This run uses the IHP SG13G2 PDK with a modified .lib file. The gates' delay, capacitance and power values were changed, so the results differ from those of the original IHP SG13G2. The other PDK files (.lef, .gds, wire RC) are unchanged.

**config.mk**
```make
export PLATFORM = ihp-sg13g2
export DESIGN_NAME = hex_keypad_writer
export DESIGN_NICKNAME = d
export VERILOG_FILES = /design/src/rtl/keypad_pkg.sv /design/src/rtl/keypad_scanner.sv /design/src/rtl/hex_keypad_writer.sv
export SDC_FILE = /design/constraint.sdc
export NUM_CORES = 1
export LEC_CHECK = 0
export BUFFER_PORTS_ARGS = -buffer_cell sg13g2_buf_2
export CAP_MARGIN = 20
export CORE_ASPECT_RATIO = 0.7
export CORE_MARGIN = 25
export CORE_UTILIZATION = 50
export CTS_CLUSTER_DIAMETER = 120
export DETAILED_ROUTE_END_ITERATION = 8
export GPL_ROUTABILITY_DRIVEN = 0
export LIB_FILES = /design/modified/sg13g2_stdcell_typ_1p20V_25C.lib
export PLACE_DENSITY = 0.8
export SYNTH_ARGS = -nofsm -noshare
export SYNTH_HDL_FRONTEND = slang
export SYNTH_SLANG_ARGS = --single-unit
```
**constraint.sdc**
```tcl
create_clock -name Clk -period 2.2 [get_ports Clk]
set_input_delay 0.55 -clock Clk [delete_from_list [all_inputs] [get_ports Clk]]
set_output_delay 0.55 -clock Clk [all_outputs]
set_load 0.01 [all_outputs]
```
**src/rtl/keypad_pkg.sv**
```systemverilog
// Shared state encodings and column-decode helpers for the hex keypad writer.
package keypad_pkg;

  localparam logic [3:0] KEY_COLS_IDLE = 4'hF;
  localparam logic [2:0] MAX_DIGITS    = 3'd4;

  typedef enum logic [1:0] {
    SCAN     = 2'd0,
    DEBOUNCE = 2'd1,
    HELD     = 2'd2
  } scan_state_t;

  typedef enum logic {
    IDLE  = 1'b0,
    WRITE = 1'b1
  } write_state_t;

  // A genuine key pulls exactly one column low; anything else is a ghost or idle.
  function automatic logic single_low(input logic [3:0] cols);
    case (cols)
      4'b1110, 4'b1101, 4'b1011, 4'b0111: single_low = 1'b1;
      default:                            single_low = 1'b0;
    endcase
  endfunction

  function automatic logic [1:0] low_index(input logic [3:0] cols);
    case (cols)
      4'b1101: low_index = 2'd1;
      4'b1011: low_index = 2'd2;
      4'b0111: low_index = 2'd3;
      default: low_index = 2'd0;
    endcase
  endfunction

endpackage

```
**src/rtl/keypad_scanner.sv**
```systemverilog
// Row scanner for a 4x4 keypad: synchronises the columns, debounces press and
// release, and emits a one-cycle pulse with {row, column} for each accepted key.
module keypad_scanner
  import keypad_pkg::*;
#(
  parameter int          SCAN_DIV_W      = 18,
  parameter logic [19:0] DEBOUNCE_CYCLES = 20'd500000
) (
  input  logic       clk,
  input  logic       rst_n,
  input  logic [3:0] key_col,
  output logic [3:0] key_row,
  output logic       key_valid,
  output logic [3:0] key_code
);

  localparam logic [19:0] DEB_LAST = DEBOUNCE_CYCLES - 20'd1;

  logic [3:0]            col_meta;
  logic [3:0]            col_s;
  logic [3:0]            col_lat;
  logic [1:0]            row_idx;
  logic [SCAN_DIV_W-1:0] div_cnt;
  logic [19:0]           deb_cnt;
  scan_state_t           state;
  scan_state_t           state_next;
  logic                  cols_idle;
  logic                  cols_stable;
  logic                  deb_done;
  logic                  start_debounce;
  logic                  accept;
  logic                  release_done;

  assign key_row     = ~(4'b0001 << row_idx);
  assign cols_idle   = (col_s == KEY_COLS_IDLE);
  assign cols_stable = (col_s == col_lat);
  assign deb_done    = (deb_cnt == DEB_LAST);

  always_ff @(posedge clk or negedge rst_n) begin
    if (!rst_n) begin
      col_meta <= KEY_COLS_IDLE;
      col_s    <= KEY_COLS_IDLE;
    end else begin
      col_meta <= key_col;
      col_s    <= col_meta;
    end
  end

  always_ff @(posedge clk or negedge rst_n) begin
    if (!rst_n) state <= SCAN;
    else        state <= state_next;
  end

  always_comb begin
    state_next     = state;
    start_debounce = 1'b0;
    accept         = 1'b0;
    release_done   = 1'b0;
    case (state)
      SCAN: begin
        if (!cols_idle) begin
          start_debounce = 1'b1;
          state_next     = DEBOUNCE;
        end
      end
      DEBOUNCE: begin
        if (!cols_stable) begin
          state_next = SCAN;
        end else if (deb_done) begin
          accept     = 1'b1;
          state_next = HELD;
        end
      end
      HELD: begin
        if (cols_idle && deb_done) begin
          release_done = 1'b1;
          state_next   = SCAN;
        end
      end
      default: state_next = SCAN;
    endcase
  end

  // The row stays frozen from detection until release so keyCode names the pressed row.
  always_ff @(posedge clk or negedge rst_n) begin
    if (!rst_n) begin
      row_idx   <= 2'd0;
      div_cnt   <= '0;
      deb_cnt   <= '0;
      col_lat   <= KEY_COLS_IDLE;
      key_valid <= 1'b0;
      key_code  <= 4'd0;
    end else begin
      key_valid <= 1'b0;
      case (state)
        SCAN: begin
          deb_cnt <= '0;
          if (start_debounce) begin
            col_lat <= col_s;
          end else begin
            div_cnt <= div_cnt + SCAN_DIV_W'(1);
            if (&div_cnt) row_idx <= row_idx + 2'd1;
          end
        end
        DEBOUNCE: begin
          if (accept || !cols_stable) deb_cnt <= '0;
          else                        deb_cnt <= deb_cnt + 20'd1;
          if (accept && single_low(col_lat)) begin
            key_valid <= 1'b1;
            key_code  <= {row_idx, low_index(col_lat)};
          end
        end
        HELD: begin
          if (release_done) begin
            deb_cnt <= '0;
            div_cnt <= '0;
            row_idx <= row_idx + 2'd1;
          end else if (cols_idle) begin
            deb_cnt <= deb_cnt + 20'd1;
          end else begin
            deb_cnt <= '0;
          end
        end
        default: deb_cnt <= '0;
      endcase
    end
  end

endmodule

```
**src/rtl/hex_keypad_writer.sv**
```systemverilog
// Keypad entry path: collects hex nibbles into a 16-bit word and writes it to
// data memory at an auto-incrementing address when the commit button is pressed.
module hex_keypad_writer
  import keypad_pkg::*;
#(
  parameter int          SCAN_DIV_W      = 18,
  parameter logic [19:0] DEBOUNCE_CYCLES = 20'd500000,
  parameter int          ADDR_W          = 8
) (
  input  logic              Clk,
  input  logic              reset,
  input  logic [3:0]        KeyCol,
  input  logic              BtnCommit,
  input  logic              BtnClear,
  input  logic              wrReady,
  output logic [3:0]        KeyRow,
  output logic              keyValid,
  output logic [3:0]        keyCode,
  output logic [15:0]       entryData,
  output logic [2:0]        digitCount,
  output logic              wrEn,
  output logic [ADDR_W-1:0] wrAddr,
  output logic [15:0]       wrData
);

  logic [1:0]   commit_sync;
  logic [1:0]   clear_sync;
  logic         commit_prev;
  logic         clear_prev;
  logic         commit_edge;
  logic         clear_edge;
  write_state_t wr_state;
  write_state_t wr_next;
  logic         start_write;
  logic         finish_write;
  logic         clear_entry;
  logic         take_key;

  keypad_scanner #(
    .SCAN_DIV_W     (SCAN_DIV_W),
    .DEBOUNCE_CYCLES(DEBOUNCE_CYCLES)
  ) u_scanner (
    .clk      (Clk),
    .rst_n    (reset),
    .key_col  (KeyCol),
    .key_row  (KeyRow),
    .key_valid(keyValid),
    .key_code (keyCode)
  );

  always_ff @(posedge Clk or negedge reset) begin
    if (!reset) begin
      commit_sync <= 2'b00;
      clear_sync  <= 2'b00;
      commit_prev <= 1'b0;
      clear_prev  <= 1'b0;
    end else begin
      commit_sync <= {commit_sync[0], BtnCommit};
      clear_sync  <= {clear_sync[0], BtnClear};
      commit_prev <= commit_sync[1];
      clear_prev  <= clear_sync[1];
    end
  end

  assign commit_edge = commit_sync[1] & ~commit_prev;
  assign clear_edge  = clear_sync[1] & ~clear_prev;

  always_ff @(posedge Clk or negedge reset) begin
    if (!reset) wr_state <= IDLE;
    else        wr_state <= wr_next;
  end

  // Clear outranks both a new key and a commit; in WRITE every user input is ignored.
  always_comb begin
    wr_next      = wr_state;
    start_write  = 1'b0;
    finish_write = 1'b0;
    clear_entry  = 1'b0;
    take_key     = 1'b0;
    case (wr_state)
      IDLE: begin
        if (clear_edge) begin
          clear_entry = 1'b1;
        end else begin
          take_key = keyValid;
          if (commit_edge && (digitCount != 3'd0)) begin
            start_write = 1'b1;
            wr_next     = WRITE;
          end
        end
      end
      WRITE: begin
        if (wrReady) begin
          finish_write = 1'b1;
          wr_next      = IDLE;
        end
      end
      default: wr_next = IDLE;
    endcase
  end

  always_ff @(posedge Clk or negedge reset) begin
    if (!reset) begin
      entryData  <= 16'd0;
      digitCount <= 3'd0;
    end else if (clear_entry || finish_write) begin
      entryData  <= 16'd0;
      digitCount <= 3'd0;
    end else if (take_key) begin
      entryData <= {entryData[11:0], keyCode};
      if (digitCount != MAX_DIGITS) digitCount <= digitCount + 3'd1;
    end
  end

  always_ff @(posedge Clk or negedge reset) begin
    if (!reset) begin
      wrEn   <= 1'b0;
      wrAddr <= '0;
      wrData <= 16'd0;
    end else if (start_write) begin
      wrEn   <= 1'b1;
      wrData <= entryData;
    end else if (finish_write) begin
      wrEn   <= 1'b0;
      wrAddr <= wrAddr + ADDR_W'(1);
    end
  end

endmodule

```
**ihp-sg13g2_excerpts/config.mk**
```make
# Some lines of ihp-sg13g2/config.mk
# A value set with ?= is a default, which the design's own settings replace.
export DONT_USE_CELLS += \
sg13g2_lgcp_1 \
sg13g2_sighold \
sg13g2_slgcp_1 \
sg13g2_dfrbp_2
export MIN_ROUTING_LAYER    ?= Metal2
export MAX_ROUTING_LAYER    ?= Metal5
```
**ihp-sg13g2_excerpts/tech.lef**
```lef
# Some lines of ihp-sg13g2/lef/sg13g2_tech.lef
LAYER Metal2
  TYPE ROUTING ;
  DIRECTION VERTICAL ;
  PITCH 0.48 ;
  WIDTH 0.20 ;
END Metal2
LAYER Metal3
  TYPE ROUTING ;
  DIRECTION HORIZONTAL ;
  PITCH 0.42 ;
  WIDTH 0.20 ;
END Metal3
LAYER Metal4
  TYPE ROUTING ;
  DIRECTION VERTICAL ;
  PITCH 0.48 ;
  WIDTH 0.20 ;
END Metal4
LAYER Metal5
  TYPE ROUTING ;
  DIRECTION HORIZONTAL ;
  PITCH 0.42 ;
  WIDTH 0.20 ;
END Metal5
# Some lines of ihp-sg13g2/lef/sg13g2_stdcell.lef
SITE CoreSite
  CLASS CORE ;
  SIZE 0.48 BY 3.78 ;
END CoreSite
```
**ihp-sg13g2_excerpts/setRC.tcl**
```tcl
# Some lines of ihp-sg13g2/setRC.tcl
# Resistance in kohm and capacitance in pF, per um of wire. Final timing uses extracted values instead.
set_layer_rc -layer Metal2 -resistance 2.53519E-03 -capacitance 1.69121E-04
set_layer_rc -layer Metal3 -resistance 1.54329E-03 -capacitance 1.82832E-04
set_layer_rc -layer Metal4 -resistance 6.31424E-04 -capacitance 1.66454E-04
set_layer_rc -layer Metal5 -resistance 6.84051E-04 -capacitance 8.57431E-05
set_wire_rc -signal -resistance 2.07259E-03 -capacitance 1.73072E-04
set_wire_rc -clock -resistance 2.48603E-03 -capacitance 1.44812E-04
```
**ihp-sg13g2_excerpts/modified/cells.lib**
```liberty
/* Modified .lib (not the original IHP SG13G2 values) */
/* Excerpt of the modified library that the flow read. It holds, for a selection of cell families,
   the type with the most instances after synthesis (run 1). Some cells of the worst setup path
   after layout (run 1) are included. Some of that path's arcs have their delay table, with only the
   index points near the path's slews and loads. Further tables are examples, with their first few
   index points only. Other cells, attributes and tables are omitted. */
/* /design/modified/sg13g2_stdcell_typ_1p20V_25C.lib (modified) */
library (sg13g2_stdcell_typ_1p20V_25C) {
  delay_model : table_lookup;
  capacitive_load_unit (1,pf);
  leakage_power_unit : "1pW";
  time_unit : "1ns";
  voltage_unit : "1V";
  nom_voltage : 1.2;
  power_lut_template (POWER_7x7ds1) {
    variable_1 : input_transition_time;
    variable_2 : total_output_net_capacitance;
  }
  lu_table_template (TIMING_DELAY_7x7ds1) {
    variable_1 : input_net_transition;
    variable_2 : total_output_net_capacitance;
  }
  power_lut_template (passive_POWER_7x1ds1) {
    variable_1 : input_transition_time;
  }
  cell (sg13g2_a21oi_1) {
    area : 9.072;
    cell_leakage_power : 80.1339;
    pin (Y) {
      direction : "output";
      function : "!((A1*A2)+B1)";
      max_capacitance : 0.3;
      timing () {
        related_pin : "A2";
        timing_sense : negative_unate;
        timing_type : combinational;
        cell_rise (TIMING_DELAY_7x7ds1) {
          index_1 ("0.0966, 0.174");
          index_2 ("0.001, 0.0234");
          values ( \
            "0.146299, 0.386561", \
            "0.176239, 0.435558" \
          );
        }
      }
    }
    pin (A1) {
      direction : "input";
      capacitance : 0.00229058;
    }
    pin (A2) {
      direction : "input";
      capacitance : 0.00231761;
    }
    pin (B1) {
      direction : "input";
      capacitance : 0.0021875;
    }
  }
  cell (sg13g2_and4_1) {
    area : 14.5152;
    cell_leakage_power : 116.97;
    pin (X) {
      direction : "output";
      function : "(A*B*C*D)";
      max_capacitance : 0.3;
      timing () {
        related_pin : "A";
        timing_sense : positive_unate;
        timing_type : combinational;
        cell_rise (TIMING_DELAY_7x7ds1) {
          index_1 ("0.0186, 0.0966, 0.174");
          index_2 ("0.001, 0.0234, 0.039");
          values ( \
            "0.184328, 0.318573, 0.392393", \
            "0.233053, 0.368409, 0.442098", \
            "0.272848, 0.40969, 0.48387" \
          );
        }
      }
    }
    pin (A) {
      direction : "input";
      capacitance : 0.00255935;
    }
    pin (B) {
      direction : "input";
      capacitance : 0.00269545;
    }
    pin (C) {
      direction : "input";
      capacitance : 0.00269049;
    }
    pin (D) {
      direction : "input";
      capacitance : 0.00269908;
    }
  }
  cell (sg13g2_buf_1) {
    area : 7.2576;
    cell_leakage_power : 104.801;
    pin (X) {
      direction : "output";
      function : "A";
      max_capacitance : 0.3;
      timing () {
        related_pin : "A";
        timing_sense : positive_unate;
        timing_type : combinational;
        cell_fall (TIMING_DELAY_7x7ds1) {
          index_1 ("0.0186, 0.0966");
          index_2 ("0.0234, 0.039, 0.0648");
          values ( \
            "0.126232, 0.167046, 0.234197", \
            "0.166299, 0.207189, 0.274394" \
          );
        }
      }
    }
    pin (A) {
      direction : "input";
      capacitance : 0.00237656;
    }
  }
  cell (sg13g2_dfrbpq_1) {
    area : 48.9888;
    cell_leakage_power : 612.619;
    pin (Q) {
      direction : "output";
      function : "IQ";
      max_capacitance : 0.3;
      timing () {
        related_pin : "CLK";
        timing_sense : non_unate;
        timing_type : rising_edge;
        cell_fall (TIMING_DELAY_7x7ds1) {
          index_1 ("0.0186, 0.0966, 0.174");
          index_2 ("0.001, 0.0234");
          values ( \
            "0.239142, 0.324133", \
            "0.297436, 0.382622", \
            "0.336624, 0.421766" \
          );
        }
      }
    }
    pin (CLK) {
      direction : "input";
      capacitance : 0.00271429;
      internal_power () {
        rise_power (passive_POWER_7x1ds1) {
          index_1 ("0.0186, 0.0966, 0.174");
          values ( \
            "0.00961072, 0.00927463, 0.0092976" \
          );
        }
      }
    }
    pin (D) {
      direction : "input";
      capacitance : 0.00139123;
    }
    pin (RESET_B) {
      direction : "input";
      capacitance : 0.00498493;
    }
    ff (IQ,IQN) {
      clear : "RESET_B'";
      clocked_on : "CLK";
      next_state : "D";
    }
  }
  cell (sg13g2_inv_1) {
    area : 5.4432;
    cell_leakage_power : 54.1828;
    pin (Y) {
      direction : "output";
      function : "!(A)";
      max_capacitance : 0.3;
      timing () {
        related_pin : "A";
        timing_sense : negative_unate;
        timing_type : combinational;
        cell_rise (TIMING_DELAY_7x7ds1) {
          index_1 ("0.0186, 0.0966");
          index_2 ("0.001, 0.0234");
          values ( \
            "0.0306414, 0.126496", \
            "0.0593518, 0.189795" \
          );
        }
      }
    }
    pin (A) {
      direction : "input";
      capacitance : 0.00212191;
    }
  }
  cell (sg13g2_mux2_1) {
    area : 18.144;
    cell_leakage_power : 206.925;
    pin (X) {
      direction : "output";
      function : "(!S*A0)+(S*A1)";
      max_capacitance : 0.3;
      timing () {
        related_pin : "A0";
        timing_sense : positive_unate;
        timing_type : combinational;
        cell_rise (TIMING_DELAY_7x7ds1) {
          index_1 ("0.0186, 0.0966");
          index_2 ("0.001, 0.0234, 0.039");
          values ( \
            "0.156303, 0.296019, 0.38384", \
            "0.226563, 0.366938, 0.454949" \
          );
        }
      }
      internal_power () {
        related_pin : "S";
        rise_power (POWER_7x7ds1) {
          index_1 ("0.0186, 0.0966, 0.174");
          index_2 ("0.001, 0.0234, 0.039");
          values ( \
            "0.0122536, 0.0127674, 0.0128046", \
            "0.0121303, 0.0126181, 0.0126969", \
            "0.0120882, 0.0124804, 0.0125635" \
          );
        }
      }
    }
    pin (A0) {
      direction : "input";
      capacitance : 0.00225225;
    }
    pin (A1) {
      direction : "input";
      capacitance : 0.00233653;
    }
    pin (S) {
      direction : "input";
      capacitance : 0.00409075;
    }
  }
  cell (sg13g2_nand2_1) {
    area : 7.2576;
    cell_leakage_power : 47.1224;
    pin (Y) {
      direction : "output";
      function : "!(A*B)";
      max_capacitance : 0.3;
      internal_power () {
        related_pin : "B";
        rise_power (POWER_7x7ds1) {
          index_1 ("0.0186, 0.0966, 0.174");
          index_2 ("0.001, 0.0234");
          values ( \
            "0.00140025, 0.00150616", \
            "0.00129074, 0.00140844", \
            "0.00137425, 0.00136417" \
          );
        }
      }
    }
    pin (A) {
      direction : "input";
      capacitance : 0.00210673;
    }
    pin (B) {
      direction : "input";
      capacitance : 0.00217403;
    }
  }
  cell (sg13g2_nand4_1) {
    area : 10.8864;
    pin (Y) {
      direction : "output";
      function : "!(A*B*C*D)";
      max_capacitance : 0.3;
      timing () {
        related_pin : "C";
        timing_sense : negative_unate;
        timing_type : combinational;
        cell_fall (TIMING_DELAY_7x7ds1) {
          index_1 ("0.0186, 0.0966");
          index_2 ("0.001, 0.0234");
          values ( \
            "0.0981952, 0.318821", \
            "0.130002, 0.356006" \
          );
        }
      }
    }
    pin (A) {
      direction : "input";
      capacitance : 0.00209585;
    }
    pin (B) {
      direction : "input";
      capacitance : 0.00219755;
    }
    pin (C) {
      direction : "input";
      capacitance : 0.00221122;
    }
    pin (D) {
      direction : "input";
      capacitance : 0.00218952;
    }
  }
  cell (sg13g2_nor2_1) {
    area : 7.2576;
    cell_leakage_power : 63.8511;
    pin (Y) {
      direction : "output";
      function : "!(A+B)";
      max_capacitance : 0.3;
    }
    pin (A) {
      direction : "input";
      capacitance : 0.00231092;
    }
    pin (B) {
      direction : "input";
      capacitance : 0.00221849;
    }
  }
  cell (sg13g2_nor4_2) {
    area : 21.7728;
    pin (Y) {
      direction : "output";
      function : "!(A+B+C+D)";
      max_capacitance : 0.6;
      timing () {
        related_pin : "C";
        timing_sense : negative_unate;
        timing_type : combinational;
        cell_rise (TIMING_DELAY_7x7ds1) {
          index_1 ("0.0186, 0.0966, 0.174");
          index_2 ("0.001, 0.0468");
          values ( \
            "0.150958, 0.604735", \
            "0.190022, 0.647838", \
            "0.216282, 0.687913" \
          );
        }
      }
    }
    pin (A) {
      direction : "input";
      capacitance : 0.00437675;
    }
    pin (B) {
      direction : "input";
      capacitance : 0.00434504;
    }
    pin (C) {
      direction : "input";
      capacitance : 0.00431077;
    }
    pin (D) {
      direction : "input";
      capacitance : 0.00420582;
    }
  }
  cell (sg13g2_o21ai_1) {
    area : 9.072;
    cell_leakage_power : 106.378;
    pin (Y) {
      direction : "output";
      function : "!((A1+A2)*B1)";
      max_capacitance : 0.3;
      timing () {
        related_pin : "A2";
        timing_sense : negative_unate;
        timing_type : combinational;
        cell_fall (TIMING_DELAY_7x7ds1) {
          index_1 ("0.0966, 0.174");
          index_2 ("0.001, 0.0234, 0.039");
          values ( \
            "0.0863405, 0.232863, 0.322585", \
            "0.103874, 0.27276, 0.366735" \
          );
        }
      }
    }
    pin (A1) {
      direction : "input";
      capacitance : 0.00269724;
    }
    pin (A2) {
      direction : "input";
      capacitance : 0.00267248;
    }
    pin (B1) {
      direction : "input";
      capacitance : 0.0025677;
    }
  }
  cell (sg13g2_or4_1) {
    area : 14.5152;
    cell_leakage_power : 136.52;
    pin (X) {
      direction : "output";
      function : "(A+B+C+D)";
      max_capacitance : 0.3;
      timing () {
        related_pin : "B";
        timing_sense : positive_unate;
        timing_type : combinational;
        cell_fall (TIMING_DELAY_7x7ds1) {
          index_1 ("0.0966, 0.174, 0.3294");
          index_2 ("0.001, 0.0234");
          values ( \
            "0.272285, 0.386373", \
            "0.298231, 0.413118", \
            "0.338487, 0.457232" \
          );
        }
      }
    }
    pin (A) {
      direction : "input";
      capacitance : 0.00232906;
    }
    pin (B) {
      direction : "input";
      capacitance : 0.00224744;
    }
    pin (C) {
      direction : "input";
      capacitance : 0.00221795;
    }
    pin (D) {
      direction : "input";
      capacitance : 0.00214406;
    }
  }
  cell (sg13g2_xor2_1) {
    area : 14.5152;
    cell_leakage_power : 184.817;
    pin (X) {
      direction : "output";
      function : "(A^B)";
      max_capacitance : 0.3;
      timing () {
        related_pin : "A";
        timing_sense : non_unate;
        timing_type : combinational;
        cell_rise (TIMING_DELAY_7x7ds1) {
          index_1 ("0.0186, 0.0966");
          index_2 ("0.001, 0.0234");
          values ( \
            "0.0775186, 0.25168", \
            "0.115288, 0.295372" \
          );
        }
      }
    }
    pin (A) {
      direction : "input";
      capacitance : 0.00499838;
    }
    pin (B) {
      direction : "input";
      capacitance : 0.00446798;
    }
  }
}
```
# results with the modified .lib
# Cells and area after synthesis (run 1), for the excerpt's cell types
[synth_cells_by_type]
columns = ["cell_type", "n", "area_um2"]
rows = [
  ["dfrbpq_1", 110, 5388.8],
  ["nand2_1", 52, 377.4],
  ["nor2_1", 34, 246.8],
  ["inv_1", 24, 130.6],
  ["mux2_1", 22, 399.2],
  ["a21oi_1", 22, 199.6],
  ["o21ai_1", 22, 199.6],
  ["buf_1", 21, 152.4],
  ["xor2_1", 20, 290.3],
  ["nand4_1", 18, 196.0],
  ["and4_1", 6, 87.1],
  ["nor4_2", 4, 87.1],
  ["or4_1", 3, 43.5],
  ["other types (19)", 113, 1206.1],
  ["total", 471, 9004.4],
]

# Worst setup path after layout (run 1), arc by arc
# With extracted wires. A load is pins plus wire; the timer also models wire resistance, so a delay can differ from the table's value at that load.
[layout_path_start]
path_type = "register to register"
launch_clock_arrival_ns = 0.3584
[layout_arcs]
columns = ["cell_type", "arc", "edges", "input_wire_delay_ns", "input_transition_ns", "fanout", "load_cap_pF", "arc_delay_ns"]
rows = [
  ["dfrbpq_1", "CLK -> Q", "rise -> fall", 0.0000, 0.0365, 4, 0.0185, 0.3189],
  ["or4_1", "B -> X", "fall -> fall", 0.0001, 0.1000, 1, 0.0058, 0.2977],
  ["nor4_2", "C -> Y", "fall -> rise", 0.0000, 0.0648, 1, 0.0053, 0.2170],
  ["buf_2", "A -> X", "rise -> rise", 0.0000, 0.1806, 4, 0.0196, 0.1740],
  ["nand4_1", "C -> Y", "rise -> fall", 0.0005, 0.0641, 3, 0.0122, 0.2287],
  ["buf_2", "A -> X", "fall -> fall", 0.0001, 0.2407, 6, 0.0231, 0.1963],
  ["buf_1", "A -> X", "fall -> fall", 0.0002, 0.0625, 7, 0.0279, 0.1604],
  ["a21oi_1", "A2 -> Y", "fall -> rise", 0.0003, 0.1081, 1, 0.0054, 0.1982],
  ["o21ai_1", "A2 -> Y", "rise -> fall", 0.0001, 0.1474, 1, 0.0065, 0.1372],
]
[layout_capture]
arrival_ns = 2.2881
required_time_ns = 2.3559
slack_ns = 0.0678

# results with the modified .lib
==> impl_summary.txt, run 1 <==
----------------------------------------------------
[STA]
  Final critical path time including I/O delays and setup ... 2.13 ns
  Achievable Freq ... 469 MHz
  Max-fanout violation count ... 1
  Max Slew Vio Count ... 0
  Final setup violating endpoints ... 0
  Transition time of the tightest slew-check pin ... 0.472 ns
  Final setup margin ... 0.0678 ns
  Final worst clock skew ... 0.00413 ns
  Rel. slew slack ... 81.2%
  Final clock period utilization by the worst path ... 96.9%
  Count of final hold-check violations ... 0

[Clocking]
  Worst-path clk slew ... 0.04 ns
  Number of hold buffers added after CTS ... 0
  Clock sink count ... 110
  TritonCTS clock tree ... done
  Number of H-tree levels ... 4
  Root buffer cell ... sg13g2_buf_8
  Cts bufs inserted ... 17
  Buffer levels on the longest clock path ... 2
  Source-to-sink clock delay at the later pin of the worst-skew pair ... 0.36 ns

[Synthesis]
  Share of synthesized area occupied by flip-flops and latches ... 59.8%
  Seq cells post-synth ... 110
  Instance count of the mapped netlist ... 471
  Number of warnings reported in the yosys synthesis log ... 1
  Mapped cell area ... 9000 sq um
  Synthesized netlist net count ... 480
  Number of library cell types mapped by synthesis ... 32
  Mean cell area of the mapped netlist ... 19.1 sq um

[Power]
  Cell internal pwr ... 4.09 mW
  Share of total power in combinational logic ... 7.8%
  Standby leakage power ... 411 nW
  Clock Power Share ... 40.3%
  Maximum VDD drop ... 6.61 mV
  Switching power as a share of total power ... 17.2%
  Cell Pwr Density ... 466 nW/um^2
  Net switching component of the power ... 0.852 mW
  Part of the total power dissipated in sequential elements ... 51.9%

[Placement]
  DP HPWL ... 12300 um
  Total placed instance area ... 9710 sq um
  Post-Place Worst Slack ... 0.0557 ns
  Number of I/O port buffers ... 61

[Routing]
  Count of unresolved DRC violations after routing ... 0
  Via count ... 3747
  Vias per Instance ... 6.38
  Number of iterations in the first detailed-routing pass ... 4
  Routed len/inst ... 28.2 um
  Starting DRC count in detailed routing ... 285
  ANT nets after route ... 0
  Total wire length ... 16600 um

[Setup path]
  CP Cell Sequence ... or4_1, nor4_2, buf_2, nand4_1, buf_2, buf_1, a21oi_1, o21ai_1
  Worst R2R Setup Slack ... 0.07 ns
  CP endpoint kind ... flip-flop
  Worst path arrival time ... 2.29 ns
  Path depth of the worst reg2reg path ... 8
  Maximum fanout count along the critical path ... 7
  Endpoint of the worst-slack reg-to-reg timing path ... u_scanner.div_cnt[16]
  Type of the setup path with the least slack ... reg2reg
  Library cell contributing the largest single delay on the critical path ... sg13g2_dfrbpq_1
  Most common cell type on the critical path ... sg13g2_buf_2
  Family with the most delay on the worst path ... simple AND/OR/NAND/NOR gates
  Critical R2R Launch ... u_scanner.deb_cnt[9]
  Data required time at the worst endpoint ... 2.36 ns
  Startpoint kind of the worst setup timing path ... flip-flop
  Buf+Inv Stages, Crit Path ... 3
  Slowest cell delay on critical path ... 0.32 ns

[Global route]
  Via count of the first global-routing pass ... 3836
  Wire length of the first global-routing pass ... 25800 um
  Initial antenna violation count ... 0
  Pin count of the biggest net entering global routing ... 17
  Total global routing overflow ... 0
  Tot GR Track Use ... 6.45%

[Layout]
  Antenna diodes ... 0
  Nets ... 596
  Fraction of layout cells with a size suffix above 1 ... 17.7%
  Area added between synthesis and finish ... 17.8%
  Final Instance Area ... 10600 sq um

[Floorplan]
  Die Wd ... 210 um
  Number of top-level design ports ... 62
  Die outline area ... 34100 sq um
  Core Rows ... 29
  Initial Utilization ... 51.4%
  Inserted tap cell count ... 0
  Standard cell core area ... 17500 sq um
  Vertical extent of the die ... 162 um

[Flow run]
  Max-cap violation count ... 0

[Min path]
  HP Start ... BtnCommit
  Class of the worst hold path ... in2reg
  Worst hold path depth ... 1
  Endpoint with the worst hold slack ... commit_sync[0]

[Run status]
  Violated checks ... max-fanout violations
  Run status ... finished with violations

----------------------------------------------------
==> worst max-delay path by stage <==
stage,from,endpoint,slack [ns],cells after the start
after floorplan,u_scanner.deb_cnt[5],u_scanner.key_code[3],0.34,5
after CTS,u_scanner.deb_cnt[0],u_scanner.div_cnt[2],0.02,7
after global routing,u_scanner.deb_cnt[9],u_scanner.div_cnt[14],-0.08,8
after global placement,u_scanner.deb_cnt[9],u_scanner.key_code[3],0.17,5
final,u_scanner.deb_cnt[9],u_scanner.div_cnt[16],0.07,8
after detailed placement,u_scanner.deb_cnt[5],u_scanner.div_cnt[3],0.06,7
==> registers in the layout, indices dropped and copies added, names as in the netlist <==
signal,count
clear_prev,1
clear_sync,2
commit_prev,1
commit_sync,2
digitCount,3
entryData,16
u_scanner.col_lat,4
u_scanner.col_meta,4
u_scanner.col_s,4
u_scanner.deb_cnt,20
u_scanner.div_cnt,18
u_scanner.key_code,4
u_scanner.key_valid,1
u_scanner.row_idx,2
u_scanner.state,2
wrAddr,8
wrData,16
wrEn,1
wr_state,1
==> layer usage <==
layer / vias up / share of wire, % / GRT usage [%] / routed length, um
Metal5: - / 0.054 / 0 / 9
Metal4: 2 / 2.4 / 0.0649 / 391
Metal3: 80 / 44 / 10.4 / 7330
Metal2: 1729 / 53 / 16.0 / 8820
Metal1: 1936 / - / - / -
==> cell usage in the layout, fill, tap and decap left out, types with 20 or more instances in the layout <==
master	instances
sg13g2_dfrbpq_1	104
sg13g2_buf_2	72
sg13g2_buf_1	56
sg13g2_nand2_1	52
sg13g2_nor2_1	34
sg13g2_nand3_1	26
sg13g2_inv_1	24
sg13g2_o21ai_1	22
sg13g2_mux2_1	22
sg13g2_a21oi_1	22
sg13g2_xor2_1	20
==> cells by family (layout without fill, tap and decap cells) <==
| logic type | Yosys count | in the layout | synth area share [%] |
|---|---|---|---|
| AOI/OAI and AO/OA | 65 | 65 | 7.19 |
| DFF | 110 | 110 | 59.8 |
| buffers and inverters | 53 | 169 | 3.95 |
| xor gates and xnor gates | 37 | 37 | 5.96 |
| muxes | 22 | 22 | 4.43 |
| and+or+nand+nor | 184 | 184 | 18.6 |
==> what timing repair did <==
| action | in CTS | in global routing |
|---|---|---|
| gates resized for setup | 0 | 8 |
| setup buffers | 0 | 14 |
| endpoints found under the setup margin | 0 | 29 |
==> worst reg2reg max path, stage delays in order (launching register included) <==
cell and delay, ns:
sg13g2_dfrbpq_1 0.32, sg13g2_or4_1 0.30, sg13g2_nor4_2 0.22, sg13g2_buf_2 0.17
sg13g2_nand4_1 0.23, sg13g2_buf_2 0.20, sg13g2_buf_1 0.16, sg13g2_a21oi_1 0.20
sg13g2_o21ai_1 0.14
==> cell type report <==
class | count | area [sq um]
Clock buffer | 19 | 767
Fill cell | 846 | 6910
Inverter | 24 | 131
Multi-Input combinational cell | 308 | 3270
Sequential cell | 110 | 5400
Timing Repair Buffer | 126 | 1040
==> power groups by stage <==
stage                     logic [mW]  clock network, mW  registers [mW]
final                          0.384               1.99            2.57
after global placement         0.346                  0            2.58
after floorplan                0.275                  0            2.54
after CTS                      0.380               2.02            2.56
after detailed placement       0.371                  0            2.59
after global routing           0.423               2.09            2.58
==> through the flow <==
stage | utilization, % | TNS (ns) | hold WS (ns) | total power [mW] | instances
final | 60.5 | 0 | 0.302 | 4.94 | 587
after global routing | 60.5 | -0.335 | 0.258 | 5.09 | 587
after CTS | 59.8 | 0 | 0.279 | 4.96 | 573
after detailed placement | 55.4 | 0 | 0.291 | 2.96 | 554
after global placement | 55.4 | 0 | 0.291 | 2.92 | 554
after floorplan | - | 0 | 0.289 | 2.81 | 471
==> synth_stat cells <==
| master | count | area [sq um] |
|---|---|---|
| sg13g2_a21o_1 | 5 | 63.5 |
| sg13g2_a21oi_1 | 22 | 200 |
| sg13g2_a21oi_2 | 1 | 14.5 |
| sg13g2_a221oi_1 | 2 | 29.0 |
| sg13g2_a22oi_1 | 13 | 141 |
| sg13g2_and2_1 | 5 | 45.4 |
| sg13g2_and3_1 | 1 | 12.7 |
| sg13g2_and3_2 | 1 | 12.7 |
| sg13g2_and4_1 | 6 | 87.1 |
| sg13g2_buf_1 | 21 | 152 |
| sg13g2_buf_2 | 8 | 72.6 |
| sg13g2_dfrbpq_1 | 110 | 5390 |
| sg13g2_inv_1 | 24 | 131 |
| sg13g2_mux2_1 | 22 | 399 |
| sg13g2_nand2_1 | 52 | 377 |
| sg13g2_nand2b_1 | 9 | 81.6 |
| sg13g2_nand3_1 | 26 | 236 |
| sg13g2_nand3b_1 | 2 | 25.4 |
| sg13g2_nand4_1 | 18 | 196 |
| sg13g2_nor2_1 | 34 | 247 |
| sg13g2_nor2_2 | 1 | 10.9 |
| sg13g2_nor2b_1 | 5 | 45.4 |
| sg13g2_nor3_1 | 11 | 99.8 |
| sg13g2_nor3_2 | 1 | 16.3 |
| sg13g2_nor4_1 | 2 | 21.8 |
| sg13g2_nor4_2 | 4 | 87.1 |
| sg13g2_o21ai_1 | 22 | 200 |
| sg13g2_or2_1 | 2 | 18.1 |
| sg13g2_or3_1 | 1 | 12.7 |
| sg13g2_or4_1 | 3 | 43.5 |
| sg13g2_xnor2_1 | 17 | 247 |
| sg13g2_xor2_1 | 20 | 290 |
Power figures use the tool's default switching activity.
==> run 2, diff against run 1 <==
--- a/config.mk
+++ b/config.mk
@@ -17,4 +17,5 @@
 export PLACE_DENSITY = 0.8
 export SYNTH_ARGS = -nofsm -noshare
 export SYNTH_HDL_FRONTEND = slang
+export SYNTH_HIERARCHICAL = 1
 export SYNTH_SLANG_ARGS = --single-unit
# results with the modified .lib
==> run 2 against run 1 <==
Against the previous run:
- the run still ends with max-fanout violations unresolved
- clock skew rose by 0.0049 ns
- sequential power barely moved
- hold slack improved by 0.0011 ns
==> impl_summary.txt, run 2 <==
----------------------------------------------------
[Placement]
  DP HPWL ... 12400 um
  Total placed instance area ... 9870 sq um
  Number of I/O port buffers ... 61
  Placed Cells incl. Taps ... 577

[Setup path]
  Maximum fanout count along the critical path ... 4
  Library cell contributing the largest single delay on the critical path ... sg13g2_mux2_1
  Most common cell type on the critical path ... sg13g2_nor4_2
  Path depth of the worst reg2reg path ... 7
  Buf+Inv Stages, Crit Path ... 2
  Levels on crit path ... 7
  CP Cell Sequence ... or4_1, nor4_2, buf_1, nand4_1, nor4_2, buf_2, mux2_1
  Slowest cell delay on critical path ... 0.34 ns
  Family with the most delay on the worst path ... simple AND/OR/NAND/NOR gates
  Data required time at the worst endpoint ... 2.36 ns
  Worst path arrival time ... 2.33 ns
  Startpoint kind of the worst setup timing path ... flip-flop
  CP endpoint kind ... flip-flop
  Type of the setup path with the least slack ... reg2reg

[Floorplan]
  Initial Utilization ... 51.4%
  Die Wd ... 210 um
  Inserted tap cell count ... 0
  Number of top-level design ports ... 62
  Vertical extent of the die ... 162 um
  Standard cell core area ... 17500 sq um
  Core Rows ... 29
  Die outline area ... 34100 sq um

[Routing]
  Via count ... 3856
  Count of unresolved DRC violations after routing ... 0
  Vias per Instance ... 6.36
  Uppermost metal layer occupied by signal nets ... Metal4
  Total wire length ... 16700 um
  Metal4 routed wirelength ... 404 um
  ANT nets after route ... 0
  Starting DRC count in detailed routing ... 267
  Metal2 Wirelength ... 9080 um
  Routed Metal3 length ... 7250 um
  Number of iterations in the first detailed-routing pass ... 4
  Routed len/inst ... 27.6 um

[Layout]
  Biggest register ... u_scanner/deb_cnt
  Combined flip-flop and latch cell area ... 5390 sq um
  Count of placed standard cells in the final layout, fillers left out ... 606
  Area added between synthesis and finish ... 19.4%
  Largest registers ... u_scanner/deb_cnt: 20 flops, u_scanner/div_cnt: 18 flops
  Antenna diodes ... 0
  Area of the multi-input gates ... 3330 sq um
  Nets ... 615
  Leading cell types in the layout, fill and taps excluded ... sg13g2_dfrbpq_1, sg13g2_buf_2, sg13g2_nand2_1, sg13g2_buf_1, sg13g2_nor2_1
  Final-layout fill cell count ... 831
  Final Instance Area ... 10700 sq um
  Fraction of layout cells with a size suffix above 1 ... 17.0%
  Number of flip-flops under the largest register name ... 20
  Fraction of the core area covered by cells at the end of the flow ... 61.3%
  Most common library cell in the layout ignoring fill and taps ... sg13g2_dfrbpq_1

[Synthesis]
  Most used standard cell by instance count after synthesis ... sg13g2_dfrbpq_1
  Largest cells by area after synthesis ... sg13g2_dfrbpq_1, sg13g2_nand2_1, sg13g2_mux2_1, sg13g2_nor2_1, sg13g2_xor2_1
  Synthesized netlist net count ... 484
  Mean cell area of the mapped netlist ... 19.0 sq um
  Area share of the largest cell type after synthesis ... 59.8%
  Number of warnings reported in the yosys synthesis log ... 4
  Seq cells post-synth ... 110
  Mapped cell area ... 9000 sq um
  Number of library cell types mapped by synthesis ... 30
  Top cell type by total area after synthesis ... sg13g2_dfrbpq_1
  List of most frequent post-synthesis cells ... sg13g2_dfrbpq_1, sg13g2_nand2_1, sg13g2_nor2_1, sg13g2_a21oi_1, sg13g2_inv_1
  Instance count of the mapped netlist ... 475
  Predominant post-synthesis flop cell ... sg13g2_dfrbpq_1
  Share of synthesized area occupied by flip-flops and latches ... 59.8%

[Clocking]
  Worst-path clk slew ... 0.04 ns
  Number of H-tree levels ... 4
  TritonCTS clock tree ... done
  Buffer levels on the longest clock path ... 2
  Number of hold buffers added after CTS ... 0
  Root buffer cell ... sg13g2_buf_8
  Cts bufs inserted ... 17
  Clock sink count ... 110
  Source-to-sink clock delay at the later pin of the worst-skew pair ... 0.37 ns

[STA]
  Max-fanout violation count ... 1
  Achievable Freq ... 460 MHz
  RSZ-0062 raised after global routing ... true
  Final clock period utilization by the worst path ... 98.8%
  Count of final hold-check violations ... 0
  Final critical path time including I/O delays and setup ... 2.17 ns
  Final worst clock skew ... 0.00903 ns
  Transition time of the tightest slew-check pin ... 0.619 ns
  Max Slew Vio Count ... 0
  Rel. slew slack ... 75.3%
  Final setup violating endpoints ... 0

[Min path]
  Worst hold path depth ... 1
  Class of the worst hold path ... in2reg

[Power]
  Maximum VDD drop ... 13.3 mV
  Standby leakage power ... 408 nW
  Cell Pwr Density ... 462 nW/um^2
  Overall Power ... 4.96 mW

[Global route]
  Via count of the first global-routing pass ... 3986
  Initial antenna violation count ... 0
  Wire length of the first global-routing pass ... 26300 um
  Total global routing overflow ... 0
  Tot GR Track Use ... 6.58%
  Pin count of the biggest net entering global routing ... 17

[Run status]
  Run status ... finished with violations
  Violated checks ... max-fanout violations

[Flow run]
  Max-cap violation count ... 0

----------------------------------------------------
[run 2: cell types whose count changed after synthesis, sizes merged, moves of 5 or more]
cell / previous run / this run
a21oi: 23 / 28
buf: 29 / 16
nand2: 52 / 64
nor2: 35 / 40
nor3: 12 / 7
nor4: 6 / 11
[run 2: logic make-up (layout without fill, tap and decap cells)]
kind of cell,Yosys count,in the layout,synth area share [%]
DFF,110,110,59.8
AOI/OAI and AO/OA,71,71,7.83
and+or+nand+nor,194,194,19.1
muxes,22,22,4.43
xor gates and xnor gates,34,34,5.48
buffers and inverters,44,175,3.26
[run 2: path summary, 6_finish.rpt]
| kind | to | from | slack, ns |
|---|---|---|---|
| setup / recovery | u_scanner/key_code[2] | u_scanner/deb_cnt[12] | 0.03 |
| hold / removal | clear_sync[0] | BtnClear | 0.30 |
| setup reg to reg | u_scanner/key_code[2] | u_scanner/deb_cnt[12] | 0.03 |
| hold reg to reg | commit_sync[1] | commit_sync[0] | 0.31 |
| max in group asynchronous | u_scanner/deb_cnt[6] | reset | 1.08 |
| min in group asynchronous | wrData[12] | reset | 0.74 |
[run 2: layer usage]
layer	vias up	global-route usage (%)
Metal3	93	10.2
Metal2	1776	16.8
Metal1	1987	-
Metal4	0	0
Metal5	-	0
[run 2: repair_timing]
action / in CTS / in global routing
resized for setup: 4 / 3
endpoints found under the setup margin: 5 / 23
setup buffers: 4 / 6
hold endpoints to repair: 0 / 0
pin swaps: 3 / 8
[run 2: worst reg2reg max path: stages, from the launching register on]
cell and delay, ns:
sg13g2_dfrbpq_1 0.27, sg13g2_or4_1 0.28, sg13g2_nor4_2 0.25, sg13g2_buf_1 0.15
sg13g2_nand4_1 0.20, sg13g2_nor4_2 0.28, sg13g2_buf_2 0.19, sg13g2_mux2_1 0.34
[run 2: final cells by class]
| type | count | area share (%) |
|---|---|---|
| Clock buffer | 19 | 7.14 |
| Inverter | 28 | 1.42 |
| Multi-Input combinational cell | 321 | 31.0 |
| Sequential cell | 110 | 50.1 |
| Timing Repair Buffer | 128 | 10.3 |
[run 2: stage by stage]
stage                     hold WS, ns  setup TNS [ns]  worst slack [ns]
final                           0.303               0            0.0259
after global placement          0.289               0            0.0516
after detailed placement        0.290         -0.0534           -0.0232
after CTS                       0.286         -0.0581           -0.0256
after global routing            0.277          -0.338           -0.0892
after floorplan                 0.289               0            0.0272
[run 2: where the power goes]
group / switching [mW] / internal (mW)
sequential: 0.0841 / 2.48
clock: 0.555 / 1.44
combinational: 0.216 / 0.192
total: 0.855 / 4.11
==> run 3, diff against run 2 <==
--- a/config.mk
+++ b/config.mk
@@ -14,7 +14,7 @@
 export DETAILED_ROUTE_END_ITERATION = 8
 export GPL_ROUTABILITY_DRIVEN = 0
 export LIB_FILES = /design/modified/sg13g2_stdcell_typ_1p20V_25C.lib
-export PLACE_DENSITY = 0.8
+export PLACE_DENSITY_LB_ADDON = 0.25
 export SYNTH_ARGS = -nofsm -noshare
 export SYNTH_HDL_FRONTEND = slang
 export SYNTH_HIERARCHICAL = 1
# results with the modified .lib
==> run 3 against run 2 <==
Against the previous run:
- the run still ends with max-fanout violations unresolved
- clock skew down 0.0042 ns
- critical endpoint unchanged
- core utilization increased by 0.11 points
- critical path type unchanged
- first-iteration DRC count decreased by 27%
==> impl_summary.txt, run 3 (synthesized netlist as in run 2, its figures left out) <==
----------------------------------------------------
[Run status]
  Run status ... finished with violations
  Violated checks ... max-fanout violations

[Layout]
  Area added between synthesis and finish ... 19.6%
  Number of flip-flops under the largest register name ... 20
  Nets ... 621
  Fraction of layout cells with a size suffix above 1 ... 15.7%
  Biggest register ... u_scanner/deb_cnt
  Leading cell types in the layout, fill and taps excluded ... sg13g2_dfrbpq_1, sg13g2_buf_2, sg13g2_buf_1, sg13g2_nand2_1, sg13g2_nor2_1
  Fraction of the core area covered by cells at the end of the flow ... 61.5%
  Most common library cell in the layout ignoring fill and taps ... sg13g2_dfrbpq_1
  Antenna diodes ... 0
  Largest registers ... u_scanner/deb_cnt: 20 flops, u_scanner/div_cnt: 18 flops
  Count of placed standard cells in the final layout, fillers left out ... 612

[Global route]
  Initial antenna violation count ... 0
  Pin count of the biggest net entering global routing ... 17
  Total global routing overflow ... 0
  Tot GR Track Use ... 6.37%
  Wire length of the first global-routing pass ... 25700 um
  Via count of the first global-routing pass ... 4092

[Setup path]
  Worst path arrival time ... 2.32 ns
  Type of the setup path with the least slack ... reg2reg
  Most common cell type on the critical path ... sg13g2_nor4_2
  Critical R2R Launch ... u_scanner/deb_cnt[5]
  Library cell contributing the largest single delay on the critical path ... sg13g2_mux2_1
  Path depth of the worst reg2reg path ... 7
  Buf+Inv Stages, Crit Path ... 2
  Family with the most delay on the worst path ... simple AND/OR/NAND/NOR gates
  CP endpoint kind ... flip-flop
  Maximum fanout count along the critical path ... 4
  Worst R2R Setup Slack ... 0.04 ns
  Endpoint of the worst-slack reg-to-reg timing path ... u_scanner/key_code[2]
  CP Cell Sequence ... or4_1, nor4_2, nand4_1, buf_1, nor4_2, buf_2, mux2_1
  Startpoint kind of the worst setup timing path ... flip-flop
  Slowest cell delay on critical path ... 0.33 ns
  Data required time at the worst endpoint ... 2.36 ns

[Placement]
  DP HPWL ... 12200 um
  Number of I/O port buffers ... 61
  Placed Cells incl. Taps ... 589

[Clocking]
  Number of hold buffers added after CTS ... 0
  Cts bufs inserted ... 17
  Clock sink count ... 110
  Source-to-sink clock delay at the later pin of the worst-skew pair ... 0.37 ns
  Root buffer cell ... sg13g2_buf_8
  TritonCTS clock tree ... done
  Worst-path clk slew ... 0.04 ns
  Buffer levels on the longest clock path ... 2
  Number of H-tree levels ... 4

[STA]
  Max Slew Vio Count ... 0
  Max-fanout violation count ... 1
  Achievable Freq ... 463 MHz
  Final worst clock skew ... 0.00483 ns
  Count of final hold-check violations ... 0
  Final setup violating endpoints ... 0
  Rel. slew slack ... 83.8%
  Transition time of the tightest slew-check pin ... 0.407 ns
  Final critical path time including I/O delays and setup ... 2.16 ns
  Final clock period utilization by the worst path ... 98.3%
  RSZ-0062 raised after global routing ... true

[Min path]
  Worst hold path depth ... 1
  Endpoint with the worst hold slack ... clear_sync[0]
  Class of the worst hold path ... in2reg
  HP Start ... BtnClear

[Floorplan]
  Initial Utilization ... 51.4%
  Number of top-level design ports ... 62
  Die outline area ... 34100 sq um
  Standard cell core area ... 17500 sq um
  Core Rows ... 29
  Vertical extent of the die ... 162 um
  Inserted tap cell count ... 0
  Die Wd ... 210 um

[Routing]
  Starting DRC count in detailed routing ... 196
  Count of unresolved DRC violations after routing ... 0
  Number of iterations in the first detailed-routing pass ... 4
  Routed len/inst ... 26.0 um
  ANT nets after route ... 0
  Via count ... 3787
  Total wire length ... 15900 um
  Vias per Instance ... 6.19

[Power]
  Standby leakage power ... 402 nW
  Overall Power ... 4.96 mW
  Cell Pwr Density ... 461 nW/um^2
  Maximum VDD drop ... 4.54 mV

[Flow run]
  Max-cap violation count ... 0

----------------------------------------------------
-- run 3: cell type report --
type | count | area, sq um
timing repair buffer | 134 | 1120
clock buffer | 19 | 767
inverter | 28 | 152
multi-input combinational | 321 | 3340
sequential | 110 | 5390
fill | 863 | 6750
-- run 3: routing by layer --
layer | wire, um | up-vias | global-route usage [%]
Metal1 | - | 2011 | -
Metal2 | 8290 | 1741 | 15.3
Metal3 | 7490 | 35 | 10.7
Metal4 | 137 | 0 | 0
Metal5 | 0 | - | 0
-- run 3: per-stage QoR --
stage | worst slack (ns) | setup TNS [ns] | instance area, sq um | hold slack, ns
after floorplan | 0.0272 | 0 | 9000 | 0.289
after global placement | 0.103 | 0 | 9940 | 0.292
after detailed placement | 0.0761 | 0 | 9940 | 0.294
after CTS | 0.0489 | 0 | 10700 | 0.283
after global routing | -0.126 | -1.25 | 10800 | 0.270
final | 0.0383 | 0 | 10800 | 0.301
-- run 3: report_power, final --
group	total, mW	switching [mW]	internal, mW
clock	2.00	0.557	1.44
combinational	0.417	0.223	0.193
sequential	2.55	0.0705	2.48
total	4.96	0.851	4.11
-- run 3: what timing repair did --
action,in CTS,in global routing
gates resized for setup,0,7
setup endpoints to repair,0,27
setup buffers,0,4
-- run 3: how the worst max path moves through the flow --
stage,cells past startpoint,start,endpoint
after floorplan,5,u_scanner/deb_cnt[5],u_scanner/key_code[2]
after global placement,6,u_scanner/deb_cnt[5],u_scanner/key_code[2]
after detailed placement,6,u_scanner/deb_cnt[5],u_scanner/key_code[2]
after CTS,6,u_scanner/deb_cnt[5],u_scanner/key_code[2]
after global routing,7,u_scanner/deb_cnt[8],u_scanner/key_code[2]
final,7,u_scanner/deb_cnt[5],u_scanner/key_code[2]
